`src/rtl/l1_l2_arbiter.sv`:
```
`default_nettype none
// ============================================================================
// Module   : l1_l2_arbiter
// Brief    : Round-robin sharing of the L1<->L2 port between I- and D-cache;
//            D writeback and its refill run as one locked transaction.
// Revision : 1.0 - initial release
// ============================================================================
module l1_l2_arbiter #(
    parameter int TAG_W  = 21,
    parameter int IDX_W  = 5,
    parameter int LINE_W = 512
) (
    input  logic              clk,
    input  logic              nrst,
    input  logic              read_I_L2,
    input  logic [TAG_W-1:0]  tag_I_L2,
    input  logic [IDX_W-1:0]  index_I_L2,
    output logic              ready_L2_I,
    input  logic              read_D_L2,
    input  logic              write_D_L2,
    input  logic [TAG_W-1:0]  tag_D_L2,
    input  logic [TAG_W-1:0]  write_tag_D_L2,
    input  logic [IDX_W-1:0]  index_D_L2,
    input  logic [LINE_W-1:0] write_data_D_L2,
    output logic              ready_L2_D,
    output logic              read_L1_L2,
    output logic              write_L1_L2,
    output logic [TAG_W-1:0]  tag_L1_L2,
    output logic [IDX_W-1:0]  index_L1_L2,
    output logic [LINE_W-1:0] write_data_L1_L2,
    input  logic              ready_L2_L1,
    input  logic [LINE_W-1:0] read_data_L2_L1
);

    typedef enum logic [1:0] {
        ST_IDLE = 2'd0,
        ST_D_WB = 2'd1,
        ST_D_RD = 2'd2,
        ST_I_RD = 2'd3
    } state_t;

    localparam logic c_RR_I = 1'b0;
    localparam logic c_RR_D = 1'b1;

    state_t              r_state, w_state_nxt;
    logic                r_rr_last, w_rr_last_nxt;
    logic                r_read, w_read_nxt;
    logic                r_write, w_write_nxt;
    logic [TAG_W-1:0]    r_tag, w_tag_nxt;
    logic [IDX_W-1:0]    r_index, w_index_nxt;
    logic [LINE_W-1:0]   r_data, w_data_nxt;
    logic                r_ready_i, w_ready_i_nxt;
    logic                r_ready_d, w_ready_d_nxt;
    logic                w_req_d;
    logic                w_grant_d;
    logic                w_grant_i;

    // The refill line is broadcast to the L1s outside this block.
    logic                w_unused_read_data;
    assign w_unused_read_data = ^read_data_L2_L1;

    assign w_req_d   = read_D_L2 | write_D_L2;
    assign w_grant_d = w_req_d && (!read_I_L2 || (r_rr_last == c_RR_I));
    assign w_grant_i = read_I_L2 && !w_grant_d;

    always_ff @(posedge clk or negedge nrst) begin
        if (!nrst) begin
            r_state   <= ST_IDLE;
            r_rr_last <= c_RR_I;
            r_read    <= 1'b0;
            r_write   <= 1'b0;
            r_tag     <= '0;
            r_index   <= '0;
            r_data    <= '0;
            r_ready_i <= 1'b0;
            r_ready_d <= 1'b0;
        end else begin
            r_state   <= w_state_nxt;
            r_rr_last <= w_rr_last_nxt;
            r_read    <= w_read_nxt;
            r_write   <= w_write_nxt;
            r_tag     <= w_tag_nxt;
            r_index   <= w_index_nxt;
            r_data    <= w_data_nxt;
            r_ready_i <= w_ready_i_nxt;
            r_ready_d <= w_ready_d_nxt;
        end
    end

    always_comb begin
        w_state_nxt   = r_state;
        w_rr_last_nxt = r_rr_last;
        w_read_nxt    = r_read;
        w_write_nxt   = r_write;
        w_tag_nxt     = r_tag;
        w_index_nxt   = r_index;
        w_data_nxt    = r_data;
        w_ready_i_nxt = 1'b0;
        w_ready_d_nxt = 1'b0;

        case (r_state)
            ST_IDLE: begin
                // Requests seen during a ready pulse still belong to the
                // transaction that just finished.
                if (!(r_ready_i || r_ready_d)) begin
                    if (w_grant_d) begin
                        w_rr_last_nxt = c_RR_D;
                        w_index_nxt   = index_D_L2;
                        if (write_D_L2) begin
                            w_state_nxt = ST_D_WB;
                            w_write_nxt = 1'b1;
                            w_tag_nxt   = write_tag_D_L2;
                            w_data_nxt  = write_data_D_L2;
                        end else begin
                            w_state_nxt = ST_D_RD;
                            w_read_nxt  = 1'b1;
                            w_tag_nxt   = tag_D_L2;
                        end
                    end else if (w_grant_i) begin
                        w_rr_last_nxt = c_RR_I;
                        w_state_nxt   = ST_I_RD;
                        w_read_nxt    = 1'b1;
                        w_tag_nxt     = tag_I_L2;
                        w_index_nxt   = index_I_L2;
                    end
                end
            end
            ST_D_WB: begin
                if (ready_L2_L1) begin
                    w_write_nxt = 1'b0;
                    if (read_D_L2) begin
                        // Read is raised one cycle later, giving the idle gap.
                        w_state_nxt = ST_D_RD;
                        w_tag_nxt   = tag_D_L2;
                        w_index_nxt = index_D_L2;
                    end else begin
                        w_state_nxt   = ST_IDLE;
                        w_ready_d_nxt = 1'b1;
                    end
                end
            end
            ST_D_RD: begin
                if (!r_read) begin
                    w_read_nxt = 1'b1;
                end else if (ready_L2_L1) begin
                    w_read_nxt    = 1'b0;
                    w_ready_d_nxt = 1'b1;
                    w_state_nxt   = ST_IDLE;
                end
            end
            ST_I_RD: begin
                if (ready_L2_L1) begin
                    w_read_nxt    = 1'b0;
                    w_ready_i_nxt = 1'b1;
                    w_state_nxt   = ST_IDLE;
                end
            end
            default: begin
                w_state_nxt = ST_IDLE;
            end
        endcase
    end

    assign ready_L2_I       = r_ready_i;
    assign ready_L2_D       = r_ready_d;
    assign read_L1_L2       = r_read;
    assign write_L1_L2      = r_write;
    assign tag_L1_L2        = r_tag;
    assign index_L1_L2      = r_index;
    assign write_data_L1_L2 = r_data;

endmodule
`default_nettype wire

```
`config.mk`:
```
export PLATFORM = ihp-sg13g2
export DESIGN_NAME = l1_l2_arbiter
export DESIGN_NICKNAME = d
export VERILOG_FILES = /design/src/rtl/l1_l2_arbiter.sv
export SDC_FILE = /design/constraint.sdc
export NUM_CORES = 1
export LEC_CHECK = 0
export BUFFER_PORTS_ARGS = -buffer_cell sg13g2_buf_2
export CAP_MARGIN = 5
export CORE_AREA = 18 18 543 546
export CTS_CLUSTER_DIAMETER = 50
export DETAILED_ROUTE_END_ITERATION = 6
export DIE_AREA = 0 0 561 564
export GPL_TIMING_DRIVEN = 1
export HOLD_SLACK_MARGIN = 0.08
export SLEW_MARGIN = 10
export SYNTH_ARGS = -nofsm -noshare
export SYNTH_HDL_FRONTEND = slang
export SYNTH_SLANG_ARGS = --single-unit
```
`constraint.sdc`:
```
create_clock -name clk -period 1.3 [get_ports clk]
set_input_delay 0.26 -clock clk [delete_from_list [all_inputs] [get_ports clk]]
set_output_delay 0.26 -clock clk [all_outputs]
set_load 0.01 [all_outputs]
```
==> impl_metrics.py, run 1 <==
metrics = {
    "floorplan": {
        "rows": 139,
        "core_area_sq_mm": 0.276,
        "number_of_well_taps": 0,
        "fp.dieArea_sq_mm": 0.316,
        "initial_utilization_pct": 14.6,
        "fp.dieH_microns": 564,
        "boundaryPins": 1645,
        "fp.dieW_microns": 561,
    },
    "synth": {
        "per_instance_average_area_after_synthesis_sq_um": 31.3,
        "synthesized_instance_count": 1291,
        "synth.yosys.warnings": 1,
        "synth.lib_cells_used.distinct": 23,
        "sequential_cell_area_fraction_in_the_yosys_report_pct": 66.1,
        "synthesis.area_sq_mm": 0.0404,
        "synth_nets": 2394,
        "ys_ff_latch": 545,
    },
    "pwr": {
        "total_power_mw": 84.3,
        "power.sequential.fraction_pct": 45.2,
        "netSwitchingPower_mw": 22.2,
        "cellPowerDensity_mw_per_mm2": 1250,
        "static-leakage-power_nw": 13800,
        "share_of_total_power_consumed_by_net_switching_pct": 26.3,
        "max-vdd-ir-drop_mv": 21.2,
        "relative_contribution_of_the_clock_network_to_total_power_pct": 25.3,
        "cellInternalPower_mw": 62.1,
        "combPwrFrac_pct": 29.5,
    },
    "worst_setup_path": {
        "cp.arrival_ns": 1.63,
        "setup.worst_path.end_class": "register",
        "path_class": "reg -> reg",
        "worstPathMaxFanout": 8,
        "cp.required_ns": 1.55,
        "worst_setup_path_start_kind": "register",
        "ff2ff_path_depth": 10,
    },
    "sta": {
        "fin_skew_ns": 0.0198,
        "timing.max_slew.rel_slack_pct": 84.7,
        "maxClockFrequency_ghz": 0.724,
        "final-hold-violation-count": 0,
        "tightestPinTransition_ns": 0.385,
        "finalWorstSetupSlack_ns": -0.0816,
        "fanout_violations": 1,
        "min_period_over_period_pct": 106,
        "drv_slew": 0,
        "grt_setup_unrepaired": "true",
        "fin_hold_ws_ns": 0.167,
        "finalCriticalPeriod_ns": 1.38,
        "setup_violations": 168,
    },
    "place": {
        "detailedPlacementHpwl_microns": 153000,
        "placedInstanceArea_sq_mm": 0.0513,
        "io_buffers": 1132,
        "gp_congestion": 0.703,
        "preCtsSetupSlack_ns": -0.374,
    },
    "detailed_routing": {
        "dr.pass1.iters": 5,
        "post_drt_wl_per_cell_microns": 58.0,
        "drc": 0,
        "drtIter0Drc": 1357,
        "dr_total_vias": 20400,
        "drt.antenna.violating_nets": 0,
        "routed_wl_microns": 194000,
        "vias_per_cell": 6.12,
    },
    "layout": {
        "post_route_cells_drive_above_1_share_pct": 44.5,
        "layout.core_utilization_pct": 24.5,
        "design.final.nets": 4379,
        "area_delta_synth_final_pct": 67.5,
        "final_cell_area_sq_mm": 0.0676,
        "nFillCells": 17900,
    },
    "hold_path": {
        "hold_crit_path_type": "in -> reg",
        "hold_path_depth": 2,
    },
    "cts": {
        "cts-buffers-inserted": 108,
        "clockBufferDepth": 3,
        "clk_transition_reported_paths_ns": 0.02,
        "skew_pair_late_insertion_delay_ns": 0.37,
        "cts.sink_count": 545,
        "tritoncts_clock_tree": "built",
        "ctsHtreeMaxLevel": 4,
        "clock-root-buffer": "sg13g2_buf_16",
    },
    "global_route": {
        "maximum_number_of_pins_on_one_net_before_global_route_repair": 17,
        "busiest_layer": "Metal2",
        "grt_first_pass_wirelength_microns": 241000,
        "gr-total-overflow": 0,
        "first_global_vias": 20500,
        "metal3_track_demand_over_resource_pct": 12.7,
        "groute.layer.metal4.usage_pct": 0.363,
        "antenna_violations_before_repair": 31,
        "grt_util_metal2_pct": 17.0,
        "global_route.usage.total_pct": 7.40,
    },
    "status": {
        "failing_checks": "max-fanout violations, negative setup slack",
        "run_status": "complete, but fails checks",
    },
    "job": {
        "cap_violations": 0,
    },
}
placed cells by master (no fill, tap or decap), drive strengths merged:
cell type	netlist	final
buf	75	1565
dfrbpq	545	545
mux2	543	543
dlygate4sd3	0	522
inv	45	79
a221oi	22	22
nor4	22	22
o21ai	8	8
nor2b	6	6
and2	5	5
a21oi	5	5
nand2	4	4
nand2b	2	2
nand3b	2	2
nand3	2	2
or2	2	2
antennanp	0	1
nor3	1	1
a21o	1	1
nor2	1	1
worst max-delay path, stage by stage, from the launching register on:
cell             delay [ns]
sg13g2_dfrbpq_2        0.18
sg13g2_nor4_2          0.17
sg13g2_nand3_1         0.13
sg13g2_buf_4           0.12
sg13g2_buf_1           0.08
sg13g2_buf_8           0.09
sg13g2_buf_16          0.09
sg13g2_buf_16          0.08
sg13g2_buf_16          0.07
sg13g2_buf_8           0.08
sg13g2_mux2_1          0.14
state kept, by name (all words and copies together), names as in the netlist:
register	count
r_rr_last	1
r_state	2
tag_L1_L2	21
write_L1_L2	1
index_L1_L2	5
ready_L2_D	1
ready_L2_I	1
read_L1_L2	1
write_data_L1_L2	512
cell usage after synthesis:
cell type        number  area share (%)
sg13g2_a21o_1         1           0.031
sg13g2_a21oi_1        5            0.11
sg13g2_a221oi_1      22            0.79
sg13g2_and2_1         5            0.11
sg13g2_buf_1          8            0.14
sg13g2_buf_16        53             6.0
sg13g2_buf_2          7            0.16
sg13g2_buf_4          5            0.18
sg13g2_buf_8          2            0.12
sg13g2_dfrbpq_1     545              66
sg13g2_inv_1         45            0.61
sg13g2_mux2_1       543              24
sg13g2_nand2_1        4           0.072
sg13g2_nand2b_1       2           0.045
sg13g2_nand3_1        2           0.045
sg13g2_nand3b_1       2           0.063
sg13g2_nor2_1         1           0.018
sg13g2_nor2b_1        6            0.13
sg13g2_nor3_1         1           0.022
sg13g2_nor4_1        21            0.57
sg13g2_nor4_2         1           0.054
sg13g2_o21ai_1        8            0.18
sg13g2_or2_1          2           0.045
per-stage QoR:
stage	instances	setup TNS (ns)
after floorplan	1291	0
after global placement	2612	-83.82
after detailed placement	2617	-101.54
after CTS	3280	-0.0612
after global routing	3337	-24.41
final	3338	-3.85
cell families after synthesis:
logic type	after synthesis	share of synthesized area, %
mux	543	24.4
compound gates	36	1.11
flops	545	66.1
simple gates	47	1.18
buf+inv	120	7.16
layout make-up:
class	instances	area (sq um)	area share (%)
clock buffer	137	6000	8.87
sequential	545	26700	39.5
antenna	1	5.44	0.00805
inverter	45	245	0.362
clock inverter	34	250	0.370
timing repair buffer	1950	23600	34.9
multi-input combinational	626	10800	16.0
repair_timing:
item | in CTS | in global routing
pin swaps | 1 | 2
resized for setup | 10 | 120
endpoints found under the hold margin | 486 | 31
gates cloned | 0 | 0
hold buffers | 491 | 31
setup buffers | 1 | 26
setup endpoints to repair | 457 | 279
layer usage:
metal	wire length (microns)	share of wire (%)
Metal4	8750	4.5
Metal2	93400	48
Metal3	90700	47
Metal5	867	0.45
final timing paths:
kind                                        from               endpoint  slack [ns]
setup / recovery                      ready_L2_D  write_data_L1_L2[154]       -0.08
hold / removal              write_data_D_L2[311]  write_data_L1_L2[311]        0.17
setup reg to reg                      ready_L2_D  write_data_L1_L2[154]       -0.08
hold reg to reg            write_data_L1_L2[200]  write_data_L1_L2[200]        0.31
max in group asynchronous                   nrst  write_data_L1_L2[282]        0.31
min in group asynchronous                   nrst  write_data_L1_L2[330]        0.52
power by group through the flow:
stage	sequential (mW)	combinational, mW	clock, mW
finish	38.1	24.9	21.3
global route	38.7	26.3	22.1
CTS	37.8	23.6	21.3
detailed placement	37.9	22.4	0
global placement	37.8	22.4	0
floorplan	38.4	8.68	0
Power figures use the tool's default switching activity.
==> inputs of run 2 (changes only) <==
- BUFFER_PORTS_ARGS: -buffer_cell sg13g2_buf_2 -> not set
- DONT_BUFFER_PORTS: not set -> 1
==> run 2 against run 1 <==
  * The run still ends with max-fanout violations, negative setup slack unresolved
  * Non-clock buffer count decreased by 1066
  * Count of clock-buffer cells in the layout shrank 3
  * Highest routed layer unchanged
  * First-iteration DRC count grew 2.1%
  * Critical path type unchanged
  * Flip-flop and latch count unchanged
  * Hold slack got worse by 0.090 ns
  * Largest cell class unchanged
==> impl_metrics.py, run 2 (synthesis results as in run 1) <==
metrics = {
    "detailed_routing": {
        "post_drt_wl_per_cell_microns": 81.0,
        "drtIter0Drc": 1385,
        "metal3_length_microns": 87000,
        "detail_route.wirelength.metal2_microns": 87200,
        "dr.pass1.iters": 4,
        "vias_per_cell": 7.21,
        "dr_total_vias": 16400,
        "routed_wl_microns": 184000,
        "routed-wl-metal4_microns": 8680,
        "drt.antenna.violating_nets": 0,
        "drc": 0,
    },
    "cts": {
        "clock-root-buffer": "sg13g2_buf_16",
        "skew_pair_late_insertion_delay_ns": 0.42,
        "cts-buffers-inserted": 106,
        "cts.sink_count": 545,
        "clk_transition_reported_paths_ns": 0.03,
        "ctsHtreeMaxLevel": 4,
        "clockBufferDepth": 3,
        "tritoncts_clock_tree": "built",
    },
    "layout": {
        "largest_reg_flops": 512,
        "area_delta_synth_final_pct": 43.8,
        "final_cell_count_no_fill": 2271,
        "mostFrequentLayoutCells": "692 x sg13g2_dlygate4sd3_1, 543 x sg13g2_mux2_1, 306 x sg13g2_dfrbpq_1",
        "final_common_cell": "sg13g2_dlygate4sd3_1",
        "final_cell_area_sq_mm": 0.0581,
        "design.final.nets": 3311,
        "post_route_cells_drive_above_1_share_pct": 22.8,
    },
    "worst_setup_path": {
        "critical_path.n_buffers_inverters": 6,
        "worst_r2r_startpoint": "r_state[1]",
        "r2r_slack_ns": -0.15,
        "slowest_stage": "sg13g2_dfrbpq_1",
        "cp.required_ns": 1.60,
        "cell_class_contributing_the_biggest_share_of_worst_path_delay": "buffers and inverters",
        "cell_repeated_most_along_the_worst_path": "sg13g2_buf_8",
        "timing.rr.end": "write_data_L1_L2[390]",
        "setup.worst_path.end_class": "register",
        "cp_cell_sequence": "nor4_2 > nand3_1 > buf_8 > buf_4 > buf_8 > buf_8 > buf_4 > buf_1 > mux2_1",
        "ff2ff_path_depth": 9,
        "critical_path.max_stage_delay_ns": 0.19,
        "cp.arrival_ns": 1.75,
        "worstPathMaxFanout": 8,
        "path_class": "reg -> reg",
        "worst_setup_path_start_kind": "register",
    },
    "pwr": {
        "max-vdd-ir-drop_mv": 15.3,
        "cellPowerDensity_mw_per_mm2": 1340,
        "static-leakage-power_nw": 14300,
    },
    "floorplan": {
        "fp.dieW_microns": 561,
        "boundaryPins": 1645,
        "number_of_well_taps": 0,
        "rows": 139,
        "core_area_sq_mm": 0.276,
        "fp.dieH_microns": 564,
        "initial_utilization_pct": 14.6,
        "fp.dieArea_sq_mm": 0.316,
    },
    "global_route": {
        "antenna_violations_before_repair": 43,
        "global_route.usage.total_pct": 6.63,
        "gr-total-overflow": 0,
        "grt_first_pass_wirelength_microns": 206000,
        "maximum_number_of_pins_on_one_net_before_global_route_repair": 323,
        "first_global_vias": 14400,
    },
    "sta": {
        "grt_setup_unrepaired": "true",
        "min_period_over_period_pct": 111,
        "maxClockFrequency_ghz": 0.691,
        "drv_slew": 0,
        "finalCriticalPeriod_ns": 1.45,
        "tightestPinTransition_ns": 0.619,
        "fanout_violations": 3,
        "fin_skew_ns": 0.0844,
        "final-hold-violation-count": 0,
        "fin_hold_ws_ns": 0.0767,
        "finalWorstSetupSlack_ns": -0.148,
        "setup_violations": 180,
        "timing.max_slew.rel_slack_pct": 75.3,
    },
    "hold_path": {
        "hold_crit_path_type": "in -> async",
    },
    "status": {
        "run_status": "complete, but fails checks",
        "failing_checks": "max-fanout violations, negative setup slack",
    },
    "place": {
        "placedInstanceArea_sq_mm": 0.0396,
        "gp_congestion": 0.725,
        "io_buffers": 0,
        "detailedPlacementHpwl_microns": 144000,
        "placed_cells": 1401,
        "preCtsSetupSlack_ns": -1.09,
    },
    "job": {
        "cap_violations": 0,
    },
}
run 2: cell count changes in the layout (fill, tap and decap cells not counted), moves of 2 or more:
cell / delta
sg13g2_buf_1: -28
sg13g2_buf_16: -28
sg13g2_buf_2: -1157
sg13g2_buf_4: +26
sg13g2_buf_8: -52
sg13g2_dfrbpq_1: -238
sg13g2_dfrbpq_2: +238
sg13g2_dlygate4sd3_1: +170
sg13g2_inv_1: +3
sg13g2_inv_2: +2
sg13g2_inv_4: -4
sg13g2_nor4_1: -2
sg13g2_nor4_2: +2
run 2: repair_timing:
action,in CTS,in global routing
cloned,0,0
endpoints found under the setup margin,343,309
hold endpoints to repair,539,496
gates resized for setup,73,253
pin swaps,2,3
hold buffers,315,379
setup buffers,1,5
run 2: worst max path at each step:
stage | start | end | depth (start not counted)
after floorplan | r_state[0] | write_data_L1_L2[0] | 7
after global placement | nrst | write_data_L1_L2[25] | 7
after detailed placement | nrst | write_data_L1_L2[25] | 7
after CTS | r_state[0] | tag_L1_L2[6] | 8
after global routing | nrst | tag_L1_L2[19] | 4
final | r_state[1] | write_data_L1_L2[390] | 9
run 2: layout make-up:
| class | instances | area [sq um] |
|---|---|---|
| clock buffer | 134 | 5880 |
| antenna | 1 | 5.44 |
| sequential | 545 | 27100 |
| clock inverter | 36 | 256 |
| timing repair buffer | 884 | 13700 |
| multi-input combinational | 626 | 10800 |
| inverter | 45 | 245 |
| fill | 18200 | 218000 |
run 2: worst reg2reg max path: stages (launching register included):
cell             delay, ns
sg13g2_dfrbpq_1       0.19
sg13g2_nor4_2         0.17
sg13g2_nand3_1        0.15
sg13g2_buf_8          0.13
sg13g2_buf_4          0.10
sg13g2_buf_8          0.10
sg13g2_buf_8          0.10
sg13g2_buf_4          0.11
sg13g2_buf_1          0.17
sg13g2_mux2_1         0.19
run 2: routing by layer:
layer   vias to the layer above  share of wire (%)  GRT usage [%]
Metal1                     6970                  -              -
Metal2                     8437                 47           14.5
Metal3                      841                 47           11.7
Metal4                      119                4.7          0.571
Metal5                        -               0.62              0
run 2: where the power goes:
group,internal (mW),switching [mW]
clock network,14.6,6.45
logic,7.63,3.79
registers,35.1,10.4
total,57.3,20.6
run 2: through the flow:
stage,utilization (%),power [mW],TNS (ns)
floorplan,-,47.1,0
global placement,14.4,53.6,-130.01
detailed placement,14.4,53.7,-146.21
CTS,18.6,75.4,-0.0395
global route,21.1,80.3,-14.06
finish,21.1,78.0,-10.0
==> inputs of run 3 (changes only) <==
- SKIP_LAST_GASP: not set -> 1
==> run 3 against run 2 <==
  * The run still ends with max-fanout violations, negative setup slack unresolved
  * Clock skew grew 0.00069 ns
  * Worst setup slack lost 0.031 ns
  * First-iteration DRC count grew 5.6%
  * Count of clock-buffer cells in the layout is the same
  * Sequential share of layout area is essentially flat
==> impl_metrics.py, run 3 (synthesis results as in run 1) <==
metrics = {
    "status": {
        "run_status": "complete, but fails checks",
        "failing_checks": "max-fanout violations, negative setup slack",
    },
    "place": {
        "preCtsSetupSlack_ns": -1.09,
        "detailedPlacementHpwl_microns": 144000,
        "placedInstanceArea_sq_mm": 0.0396,
        "gp_congestion": 0.725,
        "io_buffers": 0,
    },
    "detailed_routing": {
        "routed_wl_microns": 184000,
        "drc": 0,
        "dr.pass1.iters": 5,
        "drt.antenna.violating_nets": 0,
        "vias_per_cell": 7.18,
        "post_drt_wl_per_cell_microns": 80.9,
        "drtIter0Drc": 1462,
        "dr_total_vias": 16300,
    },
    "worst_setup_path": {
        "path_class": "reg -> reg",
        "worstPathMaxFanout": 8,
        "worst_setup_path_start_kind": "register",
        "cell_repeated_most_along_the_worst_path": "sg13g2_buf_8",
        "critical_path.n_buffers_inverters": 6,
        "cell_class_contributing_the_biggest_share_of_worst_path_delay": "buffers and inverters",
        "setup.worst_path.end_class": "register",
        "cp.arrival_ns": 1.78,
        "cp_num_cells": 9,
        "cp_cell_sequence": "nor4_2 > nand3_1 > buf_8 > buf_2 > buf_8 > buf_8 > buf_4 > buf_1 > mux2_1",
        "critical_path.max_stage_delay_ns": 0.19,
        "ff2ff_path_depth": 9,
        "cp.required_ns": 1.60,
        "slowest_stage": "sg13g2_dfrbpq_1",
    },
    "sta": {
        "timing.max_slew.rel_slack_pct": 85.5,
        "finalWorstSetupSlack_ns": -0.179,
        "min_period_over_period_pct": 114,
        "setup_violations": 209,
        "tightestPinTransition_ns": 0.363,
        "drv_slew": 0,
        "grt_setup_unrepaired": "true",
        "finalCriticalPeriod_ns": 1.48,
        "fin_skew_ns": 0.0851,
        "final-hold-violation-count": 0,
        "maxClockFrequency_ghz": 0.676,
        "fanout_violations": 2,
        "setup_total_negative_slack_ns": -16.96,
        "fin_hold_ws_ns": 0.0461,
    },
    "global_route": {
        "first_global_vias": 14400,
        "global_route.usage.total_pct": 6.63,
        "gr-total-overflow": 0,
        "antenna_violations_before_repair": 44,
        "grt_first_pass_wirelength_microns": 206000,
        "maximum_number_of_pins_on_one_net_before_global_route_repair": 323,
    },
    "pwr": {
        "cellInternalPower_mw": 57.3,
        "power.sequential.fraction_pct": 58.4,
        "max-vdd-ir-drop_mv": 15.2,
        "share_of_total_power_consumed_by_net_switching_pct": 26.4,
        "cellPowerDensity_mw_per_mm2": 1340,
        "combPwrFrac_pct": 14.7,
        "static-leakage-power_nw": 14300,
        "netSwitchingPower_mw": 20.6,
        "relative_contribution_of_the_clock_network_to_total_power_pct": 26.9,
    },
    "cts": {
        "skew_pair_late_insertion_delay_ns": 0.42,
        "clk_transition_reported_paths_ns": 0.03,
        "clock-root-buffer": "sg13g2_buf_16",
        "cts-buffers-inserted": 106,
        "ctsHtreeMaxLevel": 4,
        "cts.sink_count": 545,
        "tritoncts_clock_tree": "built",
        "clockBufferDepth": 3,
    },
    "layout": {
        "post_route_cells_drive_above_1_share_pct": 22.9,
        "final_cell_area_sq_mm": 0.0581,
        "design.final.nets": 3312,
        "area_delta_synth_final_pct": 43.9,
        "largest_reg_flops": 512,
        "nFillCells": 18200,
        "layout.core_utilization_pct": 21.1,
        "register_area_sq_mm": 0.0271,
        "final_common_cell": "sg13g2_dlygate4sd3_1",
        "mostFrequentLayoutCells": "692 x sg13g2_dlygate4sd3_1, 543 x sg13g2_mux2_1, 306 x sg13g2_dfrbpq_1",
        "area_of_the_multi_input_gates_sq_mm": 0.0108,
    },
    "floorplan": {
        "boundaryPins": 1645,
        "initial_utilization_pct": 14.6,
        "fp.dieW_microns": 561,
        "fp.dieH_microns": 564,
        "number_of_well_taps": 0,
        "fp.dieArea_sq_mm": 0.316,
        "rows": 139,
        "core_area_sq_mm": 0.276,
    },
    "job": {
        "cap_violations": 0,
    },
    "hold_path": {
        "hold_crit_path_type": "in -> async",
    },
}
-- run 3: area by class of cell --
cell class              count  share of cell area (%)
diodes                      1                 0.00937
clock buffers             134                    10.1
clock inverters            36                   0.440
inverters                  45                   0.422
multi-input cells         626                    18.7
flip-flops and latches    545                    46.7
repair buffers            885                    23.6
-- run 3: metal layers --
| metal | global-route usage (%) | wire length, microns | up-vias |
|---|---|---|---|
| Metal4 | 0.571 | 9190 | 103 |
| Metal1 | - | - | 6970 |
| Metal3 | 11.7 | 86800 | 849 |
| Metal2 | 14.5 | 87000 | 8392 |
| Metal5 | 0 | 894 | - |
-- run 3: path summary, 6_finish.rpt --
check,startpoint,to,slack (ns)
worst min-delay path,nrst,write_data_L1_L2[465],0.05
max in group asynchronous,nrst,write_data_L1_L2[57],0.26
worst max-delay path,r_state[1],write_data_L1_L2[390],-0.18
min in group clk,tag_D_L2[12],tag_L1_L2[12],0.16
worst min register to register,write_data_L1_L2[207],write_data_L1_L2[207],0.35
worst max register to register,r_state[1],write_data_L1_L2[390],-0.18
-- run 3: timing repair --
action,in CTS,in global routing
setup buffers,1,5
hold endpoints to repair,539,496
pin swaps,1,3
setup endpoints to repair,343,320
gates resized for setup,71,259
hold buffers,315,379
-- run 3: stage by stage --
step	cells	power (mW)
after global placement	1401	53.6
after CTS	1887	75.4
after global routing	2271	80.3
after floorplan	1291	47.1
after detailed placement	1401	53.7
final	2272	77.9
-- run 3: power by group through the flow --
stage               logic (mW)  clock network [mW]  registers, mW
finish                    11.4                21.0           45.5
global route              12.1                21.9           46.4
CTS                       9.86                20.9           44.7
detailed placement        9.06                   0           44.6
global placement          8.78                   0           44.8
floorplan                 8.68                   0           38.4
